File: src/rtl/irq4_aggregator_v_pkg.sv
// Shared types and constants for the four-source event aggregator.
// The FSM encoding is 2 bits wide and matches the consumer's debug decoders.
package irq4_aggregator_v_pkg;

    localparam int ID_W  = 2;
    localparam int N_SRC = 4;

    typedef enum logic [1:0] {
        ST_IDLE   = 2'd0,
        ST_ASSERT = 2'd1,
        ST_GAP    = 2'd2
    } state_t;

endpackage

File: src/rtl/irq4_aggregator_v_if.sv
// Event/request bundle between the event sources, the aggregator and its consumer.
// Handshake: o_irq is valid and i_ack is ready; a request transfers on the edge where both are 1.
import irq4_aggregator_v_pkg::*;

interface irq4_aggregator_v_if #(
    parameter int CNT_W = 4
) ();

    logic             i_a;
    logic             i_b;
    logic             i_c;
    logic             i_d;
    logic [3:0]       i_mask;
    logic             i_ack;
    logic             o_irq;
    logic [ID_W-1:0]  o_id;
    logic [3:0]       o_pend;
    logic [CNT_W-1:0] o_ovf_cnt;
    state_t           dbg_state;

    modport master (
        output i_a, i_b, i_c, i_d, i_mask, i_ack,
        input  o_irq, o_id, o_pend, o_ovf_cnt, dbg_state
    );

    modport slave (
        input  i_a, i_b, i_c, i_d, i_mask, i_ack,
        output o_irq, o_id, o_pend, o_ovf_cnt, dbg_state
    );

endinterface

File: src/rtl/irq4_aggregator_v_prio_enc.sv
// Fixed-priority encoder over four requests; bit 0 wins. Valid comes from the shared OR4 cell.
import irq4_aggregator_v_pkg::*;

module irq4_aggregator_v_prio_enc (
    input  logic [N_SRC-1:0] req,
    output logic [ID_W-1:0]  id,
    output logic             valid
);

    or4_gate_v u_or4 (
        .a (req[0]),
        .b (req[1]),
        .c (req[2]),
        .d (req[3]),
        .y (valid)
    );

    always_comb begin
        id = 2'd0;
        if (req[0])      id = 2'd0;
        else if (req[1]) id = 2'd1;
        else if (req[2]) id = 2'd2;
        else if (req[3]) id = 2'd3;
    end

endmodule

File: src/rtl/or4_gate_v.sv
// Four-input OR reduction cell.
module or4_gate_v (
    input  logic a,
    input  logic b,
    input  logic c,
    input  logic d,
    output logic y
);

    assign y = a | b | c | d;

endmodule

File: src/rtl/irq4_aggregator_v.sv
// Four-source event aggregator: edge/level capture into sticky pending bits, masking,
// fixed-priority arbitration and a single acked request with a guaranteed idle gap.
import irq4_aggregator_v_pkg::*;

module irq4_aggregator_v #(
    parameter bit EDGE_MODE = 1'b1,
    parameter int CNT_W     = 4
) (
    input  logic                i_clk,
    input  logic                i_rst,
    irq4_aggregator_v_if.slave  bus
);

    state_t           state_q;
    state_t           state_d;
    logic [ID_W-1:0]  id_q;
    logic [3:0]       prev_q;
    logic [3:0]       pend_q;
    logic [3:0]       pend_d;
    logic [CNT_W-1:0] cnt_q;
    logic [CNT_W-1:0] cnt_d;

    logic [3:0]       in_vec;
    logic [3:0]       evt;
    logic [3:0]       clr;
    logic [3:0]       ovf;
    logic [3:0]       req;
    logic [ID_W-1:0]  win_id;
    logic             any_req;
    logic             accept;
    logic [2:0]       ovf_n;
    logic [CNT_W+2:0] cnt_sum;

    localparam logic [CNT_W+2:0] CNT_MAX = {3'b000, {CNT_W{1'b1}}};

    assign in_vec = {bus.i_d, bus.i_c, bus.i_b, bus.i_a};
    assign evt    = EDGE_MODE ? (in_vec & ~prev_q) : in_vec;
    assign req    = pend_q & ~bus.i_mask;

    // Ack only counts while the request is actually presented.
    assign accept = (state_q == ST_ASSERT) && bus.i_ack;
    assign clr    = accept ? (4'b0001 << id_q) : 4'b0000;

    // A new event on a bit being cleared re-arms it instead of counting as lost.
    assign pend_d = (pend_q & ~clr) | evt;
    assign ovf    = evt & pend_q & ~clr;

    assign ovf_n   = 3'(ovf[0]) + 3'(ovf[1]) + 3'(ovf[2]) + 3'(ovf[3]);
    assign cnt_sum = {3'b000, cnt_q} + {{CNT_W{1'b0}}, ovf_n};
    assign cnt_d   = (cnt_sum > CNT_MAX) ? {CNT_W{1'b1}} : cnt_sum[CNT_W-1:0];

    irq4_aggregator_v_prio_enc u_prio (
        .req   (req),
        .id    (win_id),
        .valid (any_req)
    );

    always_ff @(posedge i_clk) begin
        if (i_rst) begin
            state_q <= ST_IDLE;
        end else begin
            state_q <= state_d;
        end
    end

    always_comb begin
        state_d = state_q;
        unique case (state_q)
            ST_IDLE:   if (any_req) state_d = ST_ASSERT;
            ST_ASSERT: if (bus.i_ack) state_d = ST_GAP;
            ST_GAP:    state_d = ST_IDLE;
            default:   state_d = ST_IDLE;
        endcase
    end

    always_comb begin
        bus.o_irq     = (state_q == ST_ASSERT);
        bus.o_id      = id_q;
        bus.o_pend    = pend_q;
        bus.o_ovf_cnt = cnt_q;
        bus.dbg_state = state_q;
    end

    // The id is captured only on entry to ASSERT, so it cannot move under a live request.
    always_ff @(posedge i_clk) begin
        if (i_rst) begin
            id_q   <= '0;
            prev_q <= '0;
            pend_q <= '0;
            cnt_q  <= '0;
        end else begin
            if (state_q == ST_IDLE && any_req) begin
                id_q <= win_id;
            end
            prev_q <= in_vec;
            pend_q <= pend_d;
            cnt_q  <= cnt_d;
        end
    end

endmodule

File: src/flat_wrapper.sv
// flat-port wrapper written by rule: the top's interface ports become plain ports
module irq4_aggregator_v_flat 
#(
    parameter bit EDGE_MODE = 1'b1,
    parameter int CNT_W     = 4
)
  (i_clk, i_rst, bus_i_a, bus_i_b, bus_i_c, bus_i_d, bus_i_mask, bus_i_ack, bus_o_irq, bus_o_id, bus_o_pend, bus_o_ovf_cnt, bus_dbg_state);
  irq4_aggregator_v_if #(.CNT_W(CNT_W)) bus_i ();
  input  logic i_clk;
  input  logic i_rst;
  input wire logic [$bits(bus_i.i_a)-1:0] bus_i_a;
  input wire logic [$bits(bus_i.i_b)-1:0] bus_i_b;
  input wire logic [$bits(bus_i.i_c)-1:0] bus_i_c;
  input wire logic [$bits(bus_i.i_d)-1:0] bus_i_d;
  input wire logic [$bits(bus_i.i_mask)-1:0] bus_i_mask;
  input wire logic [$bits(bus_i.i_ack)-1:0] bus_i_ack;
  output wire logic [$bits(bus_i.o_irq)-1:0] bus_o_irq;
  output wire logic [$bits(bus_i.o_id)-1:0] bus_o_id;
  output wire logic [$bits(bus_i.o_pend)-1:0] bus_o_pend;
  output wire logic [$bits(bus_i.o_ovf_cnt)-1:0] bus_o_ovf_cnt;
  output wire logic [$bits(bus_i.dbg_state)-1:0] bus_dbg_state;
  assign bus_i.i_a = bus_i_a;
  assign bus_i.i_b = bus_i_b;
  assign bus_i.i_c = bus_i_c;
  assign bus_i.i_d = bus_i_d;
  assign bus_i.i_mask = bus_i_mask;
  assign bus_i.i_ack = bus_i_ack;
  assign bus_o_irq = bus_i.o_irq;
  assign bus_o_id = bus_i.o_id;
  assign bus_o_pend = bus_i.o_pend;
  assign bus_o_ovf_cnt = bus_i.o_ovf_cnt;
  assign bus_dbg_state = bus_i.dbg_state;
  irq4_aggregator_v #(.EDGE_MODE(EDGE_MODE), .CNT_W(CNT_W)) u_core (.i_clk(i_clk), .i_rst(i_rst), .bus(bus_i));
endmodule
File: config.mk
export PLATFORM = ihp-sg13g2
export DESIGN_NAME = irq4_aggregator_v_flat
export DESIGN_NICKNAME = d
export VERILOG_FILES = /design/src/rtl/irq4_aggregator_v_pkg.sv /design/src/rtl/irq4_aggregator_v_if.sv /design/src/rtl/irq4_aggregator_v_prio_enc.sv /design/src/rtl/or4_gate_v.sv /design/src/rtl/irq4_aggregator_v.sv /design/src/flat_wrapper.sv
export SDC_FILE = /design/constraint.sdc
export NUM_CORES = 1
export LEC_CHECK = 0
export ABC_AREA = 1
export BUFFER_PORTS_ARGS = -buffer_cell sg13g2_buf_2
export CORE_UTILIZATION = 40
export DETAILED_ROUTE_END_ITERATION = 10
export HOLD_SLACK_MARGIN = 0.12
export PLACE_DENSITY = 0.71
export SLEW_MARGIN = 20
export SYNTH_ARGS = -nofsm -noshare
export SYNTH_HDL_FRONTEND = slang
export SYNTH_HIERARCHICAL = 1
export SYNTH_SLANG_ARGS = --single-unit
File: constraint.sdc
create_clock -name i_clk -period 3.8 [get_ports i_clk]
set_clock_uncertainty 0.2 [all_clocks]
set_input_delay 0.57 -clock i_clk [delete_from_list [all_inputs] [get_ports i_clk]]
set_output_delay 0.57 -clock i_clk [all_outputs]
set_load 0.1 [all_outputs]
File: ihp-sg13g2_excerpts/config.mk
# Some lines of ihp-sg13g2/config.mk
# The design's config.mk overrides what is set with ?=.
export DONT_USE_CELLS += \
sg13g2_lgcp_1 \
sg13g2_sighold \
sg13g2_slgcp_1 \
sg13g2_dfrbp_2
export IO_PLACER_V ?= Metal2
export IO_PLACER_H ?= Metal3
export MIN_ROUTING_LAYER    ?= Metal2
export MAX_ROUTING_LAYER    ?= Metal5
File: ihp-sg13g2_excerpts/tech.lef
# Some lines of ihp-sg13g2/lef/sg13g2_tech.lef
LAYER Metal1
  TYPE ROUTING ;
  DIRECTION HORIZONTAL ;
  PITCH 0.42 ;
  WIDTH 0.16 ;
END Metal1
LAYER Metal2
  TYPE ROUTING ;
  DIRECTION VERTICAL ;
  PITCH 0.48 ;
  WIDTH 0.20 ;
END Metal2
LAYER Metal3
  TYPE ROUTING ;
  DIRECTION HORIZONTAL ;
  PITCH 0.42 ;
  WIDTH 0.20 ;
END Metal3
LAYER Metal4
  TYPE ROUTING ;
  DIRECTION VERTICAL ;
  PITCH 0.48 ;
  WIDTH 0.20 ;
END Metal4
LAYER Metal5
  TYPE ROUTING ;
  DIRECTION HORIZONTAL ;
  PITCH 0.42 ;
  WIDTH 0.20 ;
END Metal5
# Some lines of ihp-sg13g2/lef/sg13g2_stdcell.lef
SITE CoreSite
  CLASS CORE ;
  SIZE 0.48 BY 3.78 ;
END CoreSite
File: ihp-sg13g2_excerpts/setRC.tcl
# Some lines of ihp-sg13g2/setRC.tcl
# kohm/um and pF/um, for estimates until the routed wires are extracted.
set_layer_rc -layer Metal2 -resistance 2.53519E-03 -capacitance 1.69121E-04
set_layer_rc -layer Metal3 -resistance 1.54329E-03 -capacitance 1.82832E-04
set_layer_rc -layer Metal4 -resistance 6.31424E-04 -capacitance 1.66454E-04
set_layer_rc -layer Metal5 -resistance 6.84051E-04 -capacitance 8.57431E-05
set_wire_rc -signal -resistance 2.07259E-03 -capacitance 1.73072E-04
set_wire_rc -clock -resistance 2.48603E-03 -capacitance 1.44812E-04
File: ihp-sg13g2_excerpts/cells.lib
/* Excerpt of the cell library that the flow read, with its values unchanged. It holds, for a
   selection of cell families, the type with the most total area after synthesis of run 1. Some
   cells of the worst setup path after synthesis of run 1 are included. Some of that path's arcs
   have their delay table, in full. The other tables are samples, cut to their first index points.
   Other cells, attributes and tables are omitted. */
/* ihp-sg13g2/lib/sg13g2_stdcell_typ_1p20V_25C.lib */
library (sg13g2_stdcell_typ_1p20V_25C) {
  delay_model : table_lookup;
  capacitive_load_unit (1,pf);
  leakage_power_unit : "1pW";
  time_unit : "1ns";
  voltage_unit : "1V";
  nom_temperature : 25;
  nom_voltage : 1.2;
  operating_conditions (sg13g2_stdcell_typ_1p20V_25C) {
    process : 1;
    temperature : 25;
    voltage : 1.2;
  }
  lu_table_template (TIMING_DELAY_7x7ds1) {
    variable_1 : input_net_transition;
    variable_2 : total_output_net_capacitance;
  }
  power_lut_template (passive_POWER_7x1ds1) {
    variable_1 : input_transition_time;
  }
  cell (sg13g2_dfrbpq_1) {
    area : 48.9888;
    cell_leakage_power : 510.516;
    pin (Q) {
      direction : "output";
      function : "IQ";
    }
    pin (CLK) {
      direction : "input";
      capacitance : 0.00276968;
      internal_power () {
        rise_power (passive_POWER_7x1ds1) {
          index_1 ("0.0186, 0.0966, 0.174");
          values ( \
            "0.0110468, 0.0106605, 0.0106869" \
          );
        }
      }
    }
    pin (D) {
      direction : "input";
      capacitance : 0.00141962;
    }
    pin (RESET_B) {
      direction : "input";
      capacitance : 0.00508666;
    }
    ff (IQ,IQN) {
      clear : "RESET_B'";
      clocked_on : "CLK";
      next_state : "D";
    }
  }
  cell (sg13g2_inv_1) {
    area : 5.4432;
    cell_leakage_power : 63.0032;
    pin (Y) {
      direction : "output";
      function : "!(A)";
    }
    pin (A) {
      direction : "input";
      capacitance : 0.00286745;
    }
  }
  cell (sg13g2_inv_4) {
    area : 10.8864;
    pin (Y) {
      direction : "output";
      function : "!(A)";
      timing () {
        related_pin : "A";
        timing_sense : negative_unate;
        timing_type : combinational;
        cell_fall (TIMING_DELAY_7x7ds1) {
          index_1 ("0.0186, 0.0966, 0.174, 0.3294, 0.6408, 1.263, 2.5074");
          index_2 ("0.001, 0.0936, 0.156, 0.2592, 0.432, 0.72, 1.2");
          values ( \
            "0.0162646, 0.0721143, 0.106943, 0.164463, 0.260761, 0.421334, 0.688736", \
            "0.0319803, 0.117677, 0.155566, 0.214491, 0.310953, 0.471342, 0.73874", \
            "0.0399339, 0.151627, 0.196367, 0.260684, 0.359729, 0.520436, 0.787565", \
            "0.0498548, 0.202455, 0.260076, 0.338028, 0.4494, 0.616963, 0.884761", \
            "0.0632911, 0.277363, 0.355427, 0.458509, 0.59727, 0.791468, 1.07765", \
            "0.0809626, 0.381209, 0.492814, 0.63427, 0.822692, 1.06998, 1.41155", \
            "0.10351, 0.516585, 0.67809, 0.883321, 1.14304, 1.48649, 1.93155" \
          );
        }
      }
    }
    pin (A) {
      direction : "input";
      capacitance : 0.0112211;
    }
  }
  cell (sg13g2_nand2b_2) {
    area : 14.5152;
    pin (Y) {
      direction : "output";
      function : "!(!A_N*B)";
      timing () {
        related_pin : "B";
        timing_sense : negative_unate;
        timing_type : combinational;
        cell_fall (TIMING_DELAY_7x7ds1) {
          index_1 ("0.0186, 0.0966, 0.174, 0.3294, 0.6408, 1.263, 2.5074");
          index_2 ("0.001, 0.0468, 0.078, 0.1296, 0.216, 0.36, 0.6");
          values ( \
            "0.0274965, 0.129096, 0.195818, 0.305778, 0.489816, 0.795967, 1.30659", \
            "0.0485484, 0.170376, 0.237851, 0.348011, 0.532262, 0.838785, 1.34963", \
            "0.0602434, 0.206255, 0.277839, 0.389677, 0.573805, 0.880281, 1.39175", \
            "0.0761152, 0.262702, 0.346226, 0.467526, 0.655995, 0.963397, 1.47363", \
            "0.099079, 0.347005, 0.453088, 0.598841, 0.810331, 1.13004, 1.64208", \
            "0.131598, 0.468002, 0.607383, 0.796731, 1.05601, 1.42521, 1.97253", \
            "0.178514, 0.631787, 0.824381, 1.07649, 1.41881, 1.88333, 2.53376" \
          );
        }
      }
    }
    pin (A_N) {
      direction : "input";
      capacitance : 0.00219968;
    }
    pin (B) {
      direction : "input";
      capacitance : 0.00561566;
    }
  }
  cell (sg13g2_nor2_1) {
    area : 7.2576;
    cell_leakage_power : 82.9235;
    pin (Y) {
      direction : "output";
      function : "!(A+B)";
      timing () {
        related_pin : "B";
        timing_sense : negative_unate;
        timing_type : combinational;
        cell_rise (TIMING_DELAY_7x7ds1) {
          index_1 ("0.0186, 0.0966, 0.174, 0.3294, 0.6408, 1.263, 2.5074");
          index_2 ("0.001, 0.0234, 0.039, 0.0648, 0.108, 0.18, 0.3");
          values ( \
            "0.0354437, 0.167884, 0.257977, 0.406183, 0.654438, 1.06774, 1.75696", \
            "0.0583183, 0.203188, 0.293381, 0.442158, 0.690831, 1.10461, 1.79402", \
            "0.0706742, 0.236449, 0.327929, 0.476635, 0.725244, 1.14, 1.82824", \
            "0.0875366, 0.294866, 0.395804, 0.54924, 0.798443, 1.21217, 1.90141", \
            "0.110238, 0.382659, 0.507416, 0.682432, 0.944948, 1.36212, 2.05097", \
            "0.139966, 0.503209, 0.664244, 0.885028, 1.19355, 1.64636, 2.34522", \
            "0.178398, 0.659607, 0.878351, 1.16965, 1.5666, 2.11326, 2.89652" \
          );
        }
      }
    }
    pin (A) {
      direction : "input";
      capacitance : 0.00304068;
    }
    pin (B) {
      direction : "input";
      capacitance : 0.00291906;
    }
  }
}
Word-level counts from Yosys, hierarchy flattened --
Index checks and enable logic that the tools add are counted.
Storage, ports and cells: logic and storage cells 39, output and inout port bits 13, register bits after elaboration 16, input port bits 11
Operators by class: bitwise gates (word level) 12, shift operators 1, add/sub/neg operators 4, reduce and logical (&&, ||, !) cells 4, eq/ne operators 3, muxes and demuxes 9, magnitude comparators 1
Operators by type and width (number):
- bitwise AND 4 bit | 5
- 2-to-1 mux 2 bit | 6
- NOT 4 bit | 3
- 2-to-1 mux 4 bit | 2
- > comparator 7 x 4 -> 1 bit, second input constant | 1
- adder 3 x 1 -> 3 bit | 2
- adder 4 x 3 -> 5 bit | 1
- OR 4 bit | 1
- case mux 2 bit (2 select lines) | 1
- left shift 1 x 2 -> 4 bit, first input constant | 1
- OR 1 bit | 3
- adder 1 x 1 -> 2 bit | 1
- equality test 2 x 1 -> 1 bit, second input constant | 1
- logical AND 1 bit | 2
- logical NOT 2 bit | 1
- inequality test 2 x 1 -> 1 bit, second input constant | 1
- inequality test 2 bit, second input constant | 1
- AND reduction 2 bit | 1

Longest topological paths before layout --
Gate-level depths: netlist of run 1.
word-level depth 11, gate-level depth with buffers 15, depth with buffers taken out 15

Cells and area by module --
Netlist of run 1, hierarchy kept.
Modules (own cells, without submodules):
- irq4_aggregator_v | cells an instance 99, area each 1516.8 um^2, times used 1, sequential area each 783.8 um^2
- irq4_aggregator_v_prio_enc | cells an instance 6, area each 68.9 um^2, times used 1, sequential area each 0.0 um^2
- or4_gate_v | cells an instance 3, area each 32.7 um^2, times used 1, sequential area each 0.0 um^2

Worst setup path after synthesis of run 1 --
No wires, ideal clock.
path type reg2reg, from register u_core.state_q[0], in the netlist u_core/bus.dbg_state[0], to register u_core.cnt_q[3], in the netlist u_core/bus.o_ovf_cnt[3], cell stages (with the launch flop) 13, period minus slack after synthesis 2132 ps, arrival 1809 ps, buffers on the path 0, setup slack 1668 ps, data required time 3477 ps, setup time 123 ps, cell sequence dfrbpq_1 > inv_4 > nor2_2 > nand3_1 > nand3_1 > nand2b_2 > a21oi_2 > xnor2_1 > nor2b_2 > nor2b_2 > nor2_1 > nor2_1 > nor2_1
Between the ends: longest elaborated chain between the ends 11
RTL lines:
- from (decl) | RTL line irq4_aggregator_v.sv:14 | state_t state_q;
- from (signal assigned) | RTL line irq4_aggregator_v.sv:62 | state_q <= state_d;
- equality test 2 x 1 -> 1 bit (*)
- named net bus_o_irq | RTL line flat_wrapper.sv:17 | output wire logic [$bits(bus_i.o_irq)-1:0] bus_o_irq;
- logical AND 1 bit (*) | RTL line irq4_aggregator_v.sv:41 | assign accept = (state_q == ST_ASSERT) && bus.i_ack;
- 2-to-1 mux 4 bit (*) | RTL line irq4_aggregator_v.sv:42 | assign clr = accept ? (4'b0001 << id_q) : 4'b0000;
- NOT 4 bit (*) | RTL line irq4_aggregator_v.sv:46 | assign ovf = evt & pend_q & ~clr;
- bitwise AND 4 bit (*) | RTL line irq4_aggregator_v.sv:46
- adder 1 x 1 -> 2 bit | RTL line irq4_aggregator_v.sv:48 | assign ovf_n = 3'(ovf[0]) + 3'(ovf[1]) + 3'(ovf[2]) + 3'(ovf[3]);
- adder 3 x 1 -> 3 bit | RTL line irq4_aggregator_v.sv:48
- adder 3 x 1 -> 3 bit (*) | RTL line irq4_aggregator_v.sv:48
- adder 4 x 3 -> 5 bit (*) | RTL line irq4_aggregator_v.sv:49 | assign cnt_sum = {3'b000, cnt_q} + {{CNT_W{1'b0}}, ovf_n};
- > comparator 7 x 4 -> 1 bit | RTL line irq4_aggregator_v.sv:50 | assign cnt_d = (cnt_sum > CNT_MAX) ? {CNT_W{1'b1}} : cnt_sum[CNT_W-1:0];
- 2-to-1 mux 4 bit (*) | RTL line irq4_aggregator_v.sv:50
- to (signal assigned) | RTL line irq4_aggregator_v.sv:97 | cnt_q <= cnt_d;
- to (decl) | RTL line irq4_aggregator_v.sv:20 | logic [CNT_W-1:0] cnt_q;
Mark *: on every way through the listed nets, which the timed path passes. The rest lies on a longest branch. A chain may end at the register's enable or synchronous reset.

Worst setup path after layout of run 1 --
from input bus_i_a, to register u_core.cnt_q[1], in the netlist u_core/bus.o_ovf_cnt[1]
Between the ends: longest elaborated chain between the ends 9
RTL lines:
- from (decl) | RTL line flat_wrapper.sv:11 | input wire logic [$bits(bus_i.i_a)-1:0] bus_i_a;
- bitwise AND 4 bit (*) | RTL line irq4_aggregator_v.sv:37 | assign evt = EDGE_MODE ? (in_vec & ~prev_q) : in_vec;
- bitwise AND 4 bit (*) (2 in a row) | RTL line irq4_aggregator_v.sv:46
- adder 1 x 1 -> 2 bit (*) | RTL line irq4_aggregator_v.sv:48
- adder 3 x 1 -> 3 bit (*) (2 in a row) | RTL line irq4_aggregator_v.sv:48
- adder 4 x 3 -> 5 bit (*) | RTL line irq4_aggregator_v.sv:49
- > comparator 7 x 4 -> 1 bit | RTL line irq4_aggregator_v.sv:50
- 2-to-1 mux 4 bit (*) | RTL line irq4_aggregator_v.sv:50
Mark *: on every way between the ends. The rest lies on a longest branch, timed or not.

The excerpt's cells in the synthesized netlist of run 1 --
Cells by type:
- dfrbpq_1 | number 16, total area 783.8 um^2
- nor2_1 | number 17, total area 123.4 um^2
- inv_1 | number 12, total area 65.3 um^2
- inv_4 | number 2, total area 21.8 um^2
- nand2b_2 | number 1, total area 14.5 um^2
- types not in the excerpt (19) | number 60, total area 609.6 um^2
- all cells | number 108, total area 1618.4 um^2

Cell delays on the worst setup path before layout of run 1 --
No wires, ideal clock.
Start of the path: path type reg2reg, clock arrival at the launching flip-flop 0.0000 ns
Arcs:
- dfrbpq_1 | pins CLK -> Q, edge in and out rise -> rise, input transition 0.0000 ns, fanout 2, load 0.1114 pF, cell delay 0.4567 ns
- inv_4 | pins A -> Y, edge in and out rise -> fall, input transition 0.4560 ns, fanout 2, load 0.0083 pF, cell delay 0.0694 ns
- nor2_2 | pins B -> Y, edge in and out fall -> rise, input transition 0.0623 ns, fanout 4, load 0.1117 pF, cell delay 0.3755 ns
- nand3_1 | pins A -> Y, edge in and out rise -> fall, input transition 0.4832 ns, fanout 3, load 0.0087 pF, cell delay 0.2042 ns
- nand3_1 | pins A -> Y, edge in and out fall -> rise, input transition 0.1664 ns, fanout 1, load 0.0057 pF, cell delay 0.0816 ns
- nand2b_2 | pins B -> Y, edge in and out rise -> fall, input transition 0.0970 ns, fanout 3, load 0.0116 pF, cell delay 0.0767 ns
- a21oi_2 | pins A1 -> Y, edge in and out fall -> rise, input transition 0.0596 ns, fanout 2, load 0.0074 pF, cell delay 0.0751 ns
- xnor2_1 | pins B -> Y, edge in and out rise -> rise, input transition 0.0598 ns, fanout 2, load 0.0085 pF, cell delay 0.1082 ns
- nor2b_2 | pins B_N -> Y, edge in and out rise -> rise, input transition 0.1480 ns, fanout 1, load 0.0058 pF, cell delay 0.1477 ns
- nor2b_2 | pins A -> Y, edge in and out rise -> fall, input transition 0.0498 ns, fanout 3, load 0.0111 pF, cell delay 0.0425 ns
- nor2_1 | pins B -> Y, edge in and out fall -> rise, input transition 0.0362 ns, fanout 2, load 0.0061 pF, cell delay 0.0713 ns
- nor2_1 | pins B -> Y, edge in and out rise -> fall, input transition 0.0771 ns, fanout 1, load 0.0028 pF, cell delay 0.0437 ns
- nor2_1 | pins B -> Y, edge in and out fall -> rise, input transition 0.0813 ns, fanout 1, load 0.0014 pF, cell delay 0.0564 ns
End of the path: arrival 1.8090 ns, data required time 3.4766 ns, setup slack 1.6676 ns

==> metrics.yaml, run 1 <==
status:
  outcome: "complete, no violations"
job:
  maxCapViolations: 0
yosys:
  synth_area_per_cell_um2: 15.0
  yosysSeqAreaShare: 0.484
  synth-seq-cells: 16
  synthCells: 108
  ys_types: 24
  ys.warnings.count: 6
  syn_area_um2: 1620
timing:
  max_freq_mhz: 590
  worst_pin_slew_ns: 0.238
  fin_setup_tns_ns: 0
  finalWorstPathRequiredPeriod_ns: 1.70
  slew_viol_final: 0
  fin_crit_sh: 0.446
  rsz0062_at_grt: "false"
  setup_viol: 0
  hold_violations: 0
  slew_headroom: 0.905
  drv_fanout: 0
cells_and_area:
  diodes: 0
  multi_input_area_um2: 726
  stdcell_count: 151
  n_fill_cell: 240
  register_area_um2: 784
  areaGrowthSynthToFinish_pct: 22.4
  drive_above_1_share: 0.325
  nets: 164
clock_network:
  clkTransAtPathRegs_ns: 0.05
  cts_tree: "built"
  clock-sinks: 16
  hold_buffers: 0
  cts_max_level: 2
  cts_setup_buffers: 0
  numCtsBuffers: 5
  ctsResizeCount: 0
  cts-root-buf: "buf_2"
  clockBufferDepth: 2
  clk_latency_ns: 0.18
floorplan:
  core_um2: 3800
  ioPinCount: 24
  initial_core_util: 0.426
  die_y_um: 98.6
  die_w_um: 98.6
  num_tap_cells: 0
  fp.dieArea_um2: 9720
  num_rows: 16
detailed_routing:
  post_drt_wl_per_cell_um: 17.6
  num_vias: 740
  metal3WireLength_um: 1180
  ant_nets: 0
  route.detailed.drc: 0
  avgViaCountPerCell: 4.90
  drt-total-wl_um: 2670
  dr.pass1.iters: 4
  wl_metal2_um: 1410
  drt_iter0_drc: 44
  topRoutingLayerUsed: "Metal4"
  wl_metal4_um: 78
global_route:
  gr-usage-all-layers: 0.0441
  grt_pass1_wl_um: 4370
  grt_max_degree: 9
  grt_pass1_vias: 746
  antenna_found_initial: 0
  grt_remaining_overflow: 0
pwr:
  ir_drop_mv: 1.47
  powerDensity_nw_per_um2: 207
  cellLeakagePower_nw: 119
min_path:
  hold_start: "u_core/bus.o_ovf_cnt[3]"
  hold_path.class: "reg2reg"
  min_to: "u_core/bus.o_ovf_cnt[3]"
  worstHoldPathCells: 2
setup_path:
  crit_path_max_fanout: 3
  path_class: "in2reg"
  worstPathRequired_ns: 3.67
  r2r_start: "u_core/bus.dbg_state[0]"
  startpoint_type: "primary input"
  reg2regPathDepth: 12
  r2r-end: "u_core/bus.o_ovf_cnt[1]"
  setup.worst_path.end_class: "flip-flop"
  r2r_slack_ns: 2.27
  worstPathArrival_ns: 1.57
placement:
  place.gp.congestion: 0.469
  placed_cells: 146
  io_buffers: 23
  hpwl_um: 2200
==> cell type report <==
class,count,area share
clock buffer,5,0.0229
multi-input combinational,75,0.366
inverter,15,0.0476
timing repair buffer,24,0.109
sequential,16,0.396
tie,16,0.0586
==> flip-flops by register name (all words and copies together), names as in the netlist <==
signal,cells
u_core/bus.o_ovf_cnt,4
u_core/bus.o_id,2
u_core/bus.o_pend,4
u_core/bus.dbg_state,2
u_core/prev_q,4
==> power by group <==
part	switching, W	internal, W
logic	0.0000716	0.0000286
registers	0.00000578	0.000243
clock network	0.0000349	0.0000259
==> synth_stat cells, drive strengths merged <==
master   n  area [um^2]
tiehi    1         7.26
nor3     3         41.7
nand2   10         87.1
xnor2    2         29.0
nand3    4         36.3
o21ai    3         27.2
nor2    22          178
nand4    1         10.9
a21oi   11          122
nand3b   1         12.7
buf      1         7.26
nand2b   6         59.9
inv     15         94.3
xor2     1         14.5
dfrbpq  16          784
nor2b   11          107
==> kinds of logic after synthesis <==
logic type      after synthesis  share of synthesized area
simple gates                 58                      0.330
flops                        16                      0.484
buf+inv                      16                     0.0628
compound gates               14                     0.0919
xor+xnor                      3                     0.0269
other cells                   1                    0.00448
==> layout by cell type, fill, tap and decap left out <==
cell type	synthesis	layout
nor2b_2	2	2
nand2_2	4	4
dfrbpq_1	16	16
a21oi_1	7	7
nand4_1	1	1
buf_2	0	28
nor3_2	2	2
nor2_1	17	17
a21oi_2	4	4
nor3_1	1	1
inv_2	1	1
tiehi	1	16
inv_4	2	2
nor2b_1	9	9
nand3_1	4	4
xor2_1	1	1
xnor2_1	2	2
nand2_1	6	6
nand2b_2	1	1
buf_1	1	1
nand2b_1	5	5
o21ai_1	3	3
inv_1	12	12
nand3b_1	1	1
nor2_2	5	5
==> critical path: stages <==
cell and delay (ns):
buf_2 0.05, inv_1 0.04, nor2_1 0.10, nand4_1 0.19, nand3_1 0.11, nand3_1 0.13, a21oi_2 0.11, xor2_1 0.12
nor2b_1 0.11, nor2b_1 0.04
==> per-stage QoR <==
step	setup WS, ns	total power [W]	util	hold WS, ns	cell area (um^2)
after global placement	1.94	0.000351	0.509	0.114	1940
after CTS	2.11	0.000414	0.521	0.137	1980
after detailed placement	1.90	0.000352	0.509	0.124	1940
final	2.10	0.000410	0.521	0.130	1980
after global routing	1.97	0.000430	0.521	0.163	1980
after floorplan	1.67	0.000332	-	0.103	1730
==> how the worst max path moves through the flow <==
stage / start / end / slack [ns] / depth (start not counted)
final: bus_i_a / u_core/bus.o_ovf_cnt[1] / 2.10 / 10
after global routing: bus_i_a / u_core/bus.o_ovf_cnt[3] / 1.97 / 12
after CTS: bus_i_a / u_core/bus.o_ovf_cnt[3] / 2.11 / 12
after detailed placement: bus_i_a / u_core/bus.o_ovf_cnt[3] / 1.90 / 12
after global placement: bus_i_a / u_core/bus.o_ovf_cnt[3] / 1.94 / 12
after floorplan: u_core/bus.dbg_state[0] / u_core/bus.o_ovf_cnt[3] / 1.67 / 12
==> per-layer routing <==
| layer | vias up | GRT usage |
|---|---|---|
| Metal5 | - | 0 |
| Metal4 | 0 | 0.00258 |
| Metal3 | 10 | 0.0724 |
| Metal2 | 312 | 0.106 |
| Metal1 | 418 | - |
(Power assumes the default switching activity.)
==> run 2: changes to the inputs <==
--- a/config.mk
+++ b/config.mk
@@ -10,7 +10,7 @@
 export CORE_UTILIZATION = 40
 export DETAILED_ROUTE_END_ITERATION = 10
 export HOLD_SLACK_MARGIN = 0.12
-export PLACE_DENSITY = 0.71
+export PLACE_DENSITY = 0.73
 export SLEW_MARGIN = 20
 export SYNTH_ARGS = -nofsm -noshare
 export SYNTH_HDL_FRONTEND = slang
==> constraint.sdc (replaced) <==
create_clock -name i_clk -period 1.55 [get_ports i_clk]
set_clock_uncertainty 0.2 [all_clocks]
set_input_delay 0.2325 -clock i_clk [delete_from_list [all_inputs] [get_ports i_clk]]
set_output_delay 0.2325 -clock i_clk [all_outputs]
set_load 0.1 [all_outputs]
==> run 2 against run 1 <==
  * Flip-flop and latch count is the same
  * Register-to-register slack lost 2.3 ns
  * Via count grew 17%
  * Setup slack lost 2.1 ns
  * Clock-buffer cell count grew 3
  * The run now ends with setup timing unresolved
==> metrics.yaml, run 2 (same netlist as run 1, synthesis figures left out) <==
cells_and_area:
  drive_above_1_share: 0.346
  final_common_cell: "buf_2"
  nets: 189
  areaGrowthSynthToFinish_pct: 43.3
  diodes: 0
  mostFrequentLayoutCells: "33 x buf_2, 16 x tiehi, 14 x nor2_1"
  stdcell_count: 179
  final_core_util: 0.610
detailed_routing:
  drt-total-wl_um: 3340
  avgViaCountPerCell: 4.84
  post_drt_wl_per_cell_um: 18.6
  wl_metal2_um: 1980
  drt_iter0_drc: 55
  topRoutingLayerUsed: "Metal4"
  ant_nets: 0
  wl_metal4_um: 149
  metal3WireLength_um: 1210
  route.detailed.drc: 0
  dr.pass1.iters: 4
  num_vias: 867
timing:
  max_freq_mhz: 644
  hold_violations: 0
  drv_fanout: 0
  rsz0062_at_grt: "true"
  fin_setup_tns_ns: -0.00259
  worst_pin_slew_ns: 0.218
  timing.final.ws_setup_ns: -0.00259
  setup_viol: 1
  fin_crit_sh: 1.00
  slew_headroom: 0.913
  finalWorstPathRequiredPeriod_ns: 1.55
  slew_viol_final: 0
  whs_ns: 0.141
clock_network:
  cts-root-buf: "buf_2"
  cts_tree: "built"
  clkTransAtPathRegs_ns: 0.06
  clk_latency_ns: 0.19
  clockBufferDepth: 2
  cts_max_level: 2
  numCtsBuffers: 5
  clock-sinks: 16
min_path:
  hold_path.class: "reg2reg"
  worstHoldPathCells: 2
  hold_start: "u_core/prev_q[1]"
  min_to: "u_core/bus.o_pend[1]"
placement:
  placed_cells: 147
  place.gp.congestion: 0.471
  io_buffers: 23
  hpwl_um: 2360
global_route:
  antenna_found_initial: 0
  grt_max_degree: 8
  grt_pass1_vias: 853
  grt_remaining_overflow: 0
  grt_pass1_wl_um: 5340
  gr-usage-all-layers: 0.0532
floorplan:
  core_um2: 3800
  ioPinCount: 24
  fp.dieArea_um2: 9720
  num_rows: 16
  initial_core_util: 0.426
  die_y_um: 98.6
  num_tap_cells: 0
  die_w_um: 98.6
pwr:
  ir_drop_mv: 3.45
  powerDensity_nw_per_um2: 467
  power_w: 0.00108
  cellLeakagePower_nw: 104
setup_path:
  r2r_slack_ns: -0.003
  slowest_stage: "dfrbpq_2"
  crit_chain: "inv_4, nor2_2, nand3_1, nand3_1, nand2b_2, nand2_1, nand2_2, nand3_1, a21oi_2, nor2b_2, nor2b_2, nor3_2, nor2b_1, nor2b_1"
  setup.worst_path.end_class: "flip-flop"
  crit_path_max_fanout: 4
  path_class: "reg2reg"
  r2r_start: "u_core/bus.dbg_state[0]"
  r2r-end: "u_core/bus.o_ovf_cnt[1]"
  cpMostUsedCell: "nand3_1"
  startpoint_type: "flip-flop"
  worstPathArrival_ns: 1.41
  critPathMaxStageDelay_ns: 0.20
  reg2regPathDepth: 14
  worstPathRequired_ns: 1.41
status:
  outcome: "finished with violations"
  violations: "setup timing"
job:
  maxCapViolations: 0
[run 2: area by class of cell]
cell class	count	area [um^2]
clock buffer	8	67.1
fill	222	1480
inverter	15	94.3
multi-input combinational	75	746
sequential	16	789
tie	16	116
timing repair buffer	49	506
[run 2: per-layer routing]
metal | vias up | global-route usage
Metal4 | 0 | 0.00258
Metal3 | 28 | 0.0724
Metal5 | - | 0
Metal1 | 471 | -
Metal2 | 368 | 0.148
[run 2: worst max-delay path by stage]
| stage | startpoint | endpoint | slack, ns | depth (start not counted) |
|---|---|---|---|---|
| 2_1_floorplan | u_core/bus.dbg_state[0] | u_core/bus.o_ovf_cnt[0] | -0.41 | 12 |
| 3_3_place_gp | u_core/bus.dbg_state[0] | u_core/bus.o_ovf_cnt[0] | 0.04 | 12 |
| 3_5_place_dp | bus_i_a | u_core/bus.o_ovf_cnt[1] | -0.01 | 13 |
| 4_1_cts | u_core/bus.dbg_state[0] | u_core/bus.o_ovf_cnt[1] | 0.02 | 13 |
| 5_1_grt | u_core/bus.dbg_state[0] | u_core/bus.o_ovf_cnt[0] | -0.18 | 12 |
| 6_report | u_core/bus.dbg_state[0] | u_core/bus.o_ovf_cnt[1] | -0.003 | 14 |
[run 2: timing repair]
item                                   in CTS  in global routing
hold buffers                               11                  0
setup buffers                              11                  3
gates resized for setup                     1                  9
setup endpoints to repair                   3                  5
pin swaps                                   1                  3
endpoints found under the hold margin      11                  0
[run 2: through the flow]
stage	cell area (um^2)	worst slack, ns
6_report	2320	-0.00259
5_1_grt	2320	-0.182
4_1_cts	2280	0.0156
3_5_place_dp	1950	-0.00978
3_3_place_gp	1950	0.0445
2_1_floorplan	1730	-0.411
[run 2: power breakdown]
part / switching [W] / internal, W
clock: 0.0000996 / 0.0000855
combinational: 0.000186 / 0.0000979
sequential: 0.0000167 / 0.000596
[run 2: worst max-delay path, delay by kind of cell, from the launching register on]
kind,cells,cell delay [ns]
simple gates,12,0.92
flops,1,0.20
compound gates,1,0.08
buf+inv,1,0.03
==> run 3: changes to the inputs <==
--- a/config.mk
+++ b/config.mk
@@ -11,6 +11,7 @@
 export DETAILED_ROUTE_END_ITERATION = 10
 export HOLD_SLACK_MARGIN = 0.12
 export PLACE_DENSITY = 0.73
+export SETUP_SLACK_MARGIN = 0.3
 export SLEW_MARGIN = 20
 export SYNTH_ARGS = -nofsm -noshare
 export SYNTH_HDL_FRONTEND = slang
==> run 3 against run 2 <==
  * The flow now finishes without violations
  * Maximum frequency up 2.2%
  * Via count shrank 2.5%
  * Highest routed layer unchanged
  * Die area is the same
  * Final area increased by 1.5%
  * Cell count is 2.2% lower
  * Largest cell class unchanged
  * Setup slack improved by 0.033 ns
  * Largest power group unchanged
==> metrics.yaml, run 3 (same netlist as run 1, synthesis figures left out) <==
floorplan:
  core_um2: 3800
  num_rows: 16
  initial_core_util: 0.426
  fp.dieArea_um2: 9720
  die_y_um: 98.6
  die_w_um: 98.6
  num_tap_cells: 0
  ioPinCount: 24
cells_and_area:
  diodes: 0
  mostFrequentLayoutCells: "28 x buf_2, 16 x tiehi, 12 x inv_1, 12 x nor2_1"
  post-route-cell-area_um2: 2350
  nets: 186
  n_fill_cell: 220
  final_common_cell: "buf_2"
  drive_above_1_share: 0.371
  areaGrowthSynthToFinish_pct: 45.4
  stdcell_count: 175
global_route:
  antenna_found_initial: 0
  gr-usage-all-layers: 0.0515
  grt_max_degree: 8
  grt_pass1_vias: 823
  grt_remaining_overflow: 0
  grt_pass1_wl_um: 5070
timing:
  setup_viol: 0
  hold_violations: 0
  drv_fanout: 0
  fin_crit_sh: 0.980
  finalWorstPathRequiredPeriod_ns: 1.52
  timing.final.ws_setup_ns: 0.0308
  fin_setup_tns_ns: 0
  slew_viol_final: 0
  rsz0062_at_grt: "true"
  slew_headroom: 0.912
  worst_pin_slew_ns: 0.221
  max_freq_mhz: 658
setup_path:
  crit_end: "u_core/bus.o_ovf_cnt[0]"
  critical_path.top_delay_family: "simple AND/OR/NAND/NOR gates"
  reg2regPathDepth: 13
  crit_chain: "inv_4, nor2_2, nand3_1, nand4_1, buf_1, nand3_1, nand3_1, a21oi_2, nor2b_2, nor2b_2, nor3_2, nor2b_1, nor2b_1"
  worstPathArrival_ns: 1.39
  path_class: "reg2reg"
  cpMostUsedCell: "nand3_1"
  path_buf_inv: 2
  slowest_stage: "dfrbpq_2"
  setup.worst_path.end_class: "flip-flop"
  cp.depth: 13
  r2r_start: "u_core/bus.dbg_state[0]"
  r2r_slack_ns: 0.03
  r2r-end: "u_core/bus.o_ovf_cnt[0]"
  critPathMaxStageDelay_ns: 0.20
  startpoint_type: "flip-flop"
  crit_path_start: "u_core/bus.dbg_state[0]"
  worstPathRequired_ns: 1.42
  crit_path_max_fanout: 3
clock_network:
  clockBufferDepth: 2
  cts_max_level: 2
  clkTransAtPathRegs_ns: 0.05
  clk_latency_ns: 0.19
  cts-root-buf: "buf_2"
  clock-sinks: 16
  numCtsBuffers: 5
  cts_tree: "built"
detailed_routing:
  wl_metal4_um: 132
  drt-total-wl_um: 3190
  metal3WireLength_um: 1170
  dr.pass1.iters: 4
  avgViaCountPerCell: 4.83
  drt_iter0_drc: 78
  post_drt_wl_per_cell_um: 18.2
  wl_metal2_um: 1890
  ant_nets: 0
  route.detailed.drc: 0
  num_vias: 845
pwr:
  powerDensity_nw_per_um2: 461
  power_w: 0.00108
  cellLeakagePower_nw: 102
  ir_drop_mv: 2.55
placement:
  hpwl_um: 2360
  postPlaceCellArea_um2: 1960
  io_buffers: 23
  placed_cells: 146
  place.gp.congestion: 0.462
  dp_slack_ns: -0.0112
min_path:
  worstHoldPathCells: 2
  hold_path.class: "reg2reg"
status:
  outcome: "complete, no violations"
job:
  maxCapViolations: 0
-- run 3: cell count changes in the layout (fill, tap and decap cells not counted), sizes merged --
cell	delta
buf	-4
-- run 3: layer usage --
metal	up-vias	part of all wire	global-route usage
Metal1	466	-	-
Metal2	348	0.59	0.141
Metal3	31	0.37	0.0693
Metal5	-	0	0
Metal4	0	0.041	0.00619
-- run 3: final cells by class --
type                       instances  area [um^2]  area share
multi-input combinational         75          751       0.319
clock buffer                       7         59.9      0.0254
inverter                          15         94.3      0.0401
tie                               16          116      0.0493
sequential                        16          795       0.338
timing repair buffer              46          537       0.228
-- run 3: how the worst min path moves through the flow --
stage	startpoint	endpoint	slack, ns
2_1_floorplan	i_rst	u_core/bus.o_pend[3]	0.09
3_3_place_gp	u_core/bus.o_ovf_cnt[3]	u_core/bus.o_ovf_cnt[3]	0.11
3_5_place_dp	u_core/bus.o_ovf_cnt[3]	u_core/bus.o_ovf_cnt[3]	0.11
4_1_cts	u_core/bus.o_ovf_cnt[3]	u_core/bus.o_ovf_cnt[3]	0.13
5_1_grt	i_rst	u_core/bus.o_ovf_cnt[0]	0.14
6_report	u_core/bus.o_ovf_cnt[3]	u_core/bus.o_ovf_cnt[3]	0.12
-- run 3: what timing repair did --
action | 4_1_cts | 5_1_grt
setup endpoints to repair | 4 | 8
setup buffers | 6 | 5
pin swaps | 2 | 8
resized for setup | 1 | 8
endpoints found under the hold margin | 10 | 0
hold buffers | 11 | 0
-- run 3: power by group --
| group | total, W | internal, W | switching [W] |
|---|---|---|---|
| registers | 0.000615 | 0.000599 | 0.0000154 |
| clock network | 0.000165 | 0.0000780 | 0.0000873 |
| logic | 0.000304 | 0.000115 | 0.000189 |
| total | 0.00108 | 0.000792 | 0.000292 |
-- run 3: worst min-delay path, stage by stage, from the launching register on --
cell	delay (ns)
dfrbpq_1	0.20
nor2_2	0.07
nor2_2	0.03
-- run 3: through the flow --
stage | util | hold WS, ns
floorplan | - | 0.0852
global placement | 0.516 | 0.112
detailed placement | 0.516 | 0.114
CTS | 0.591 | 0.126
global route | 0.619 | 0.144
finish | 0.619 | 0.124
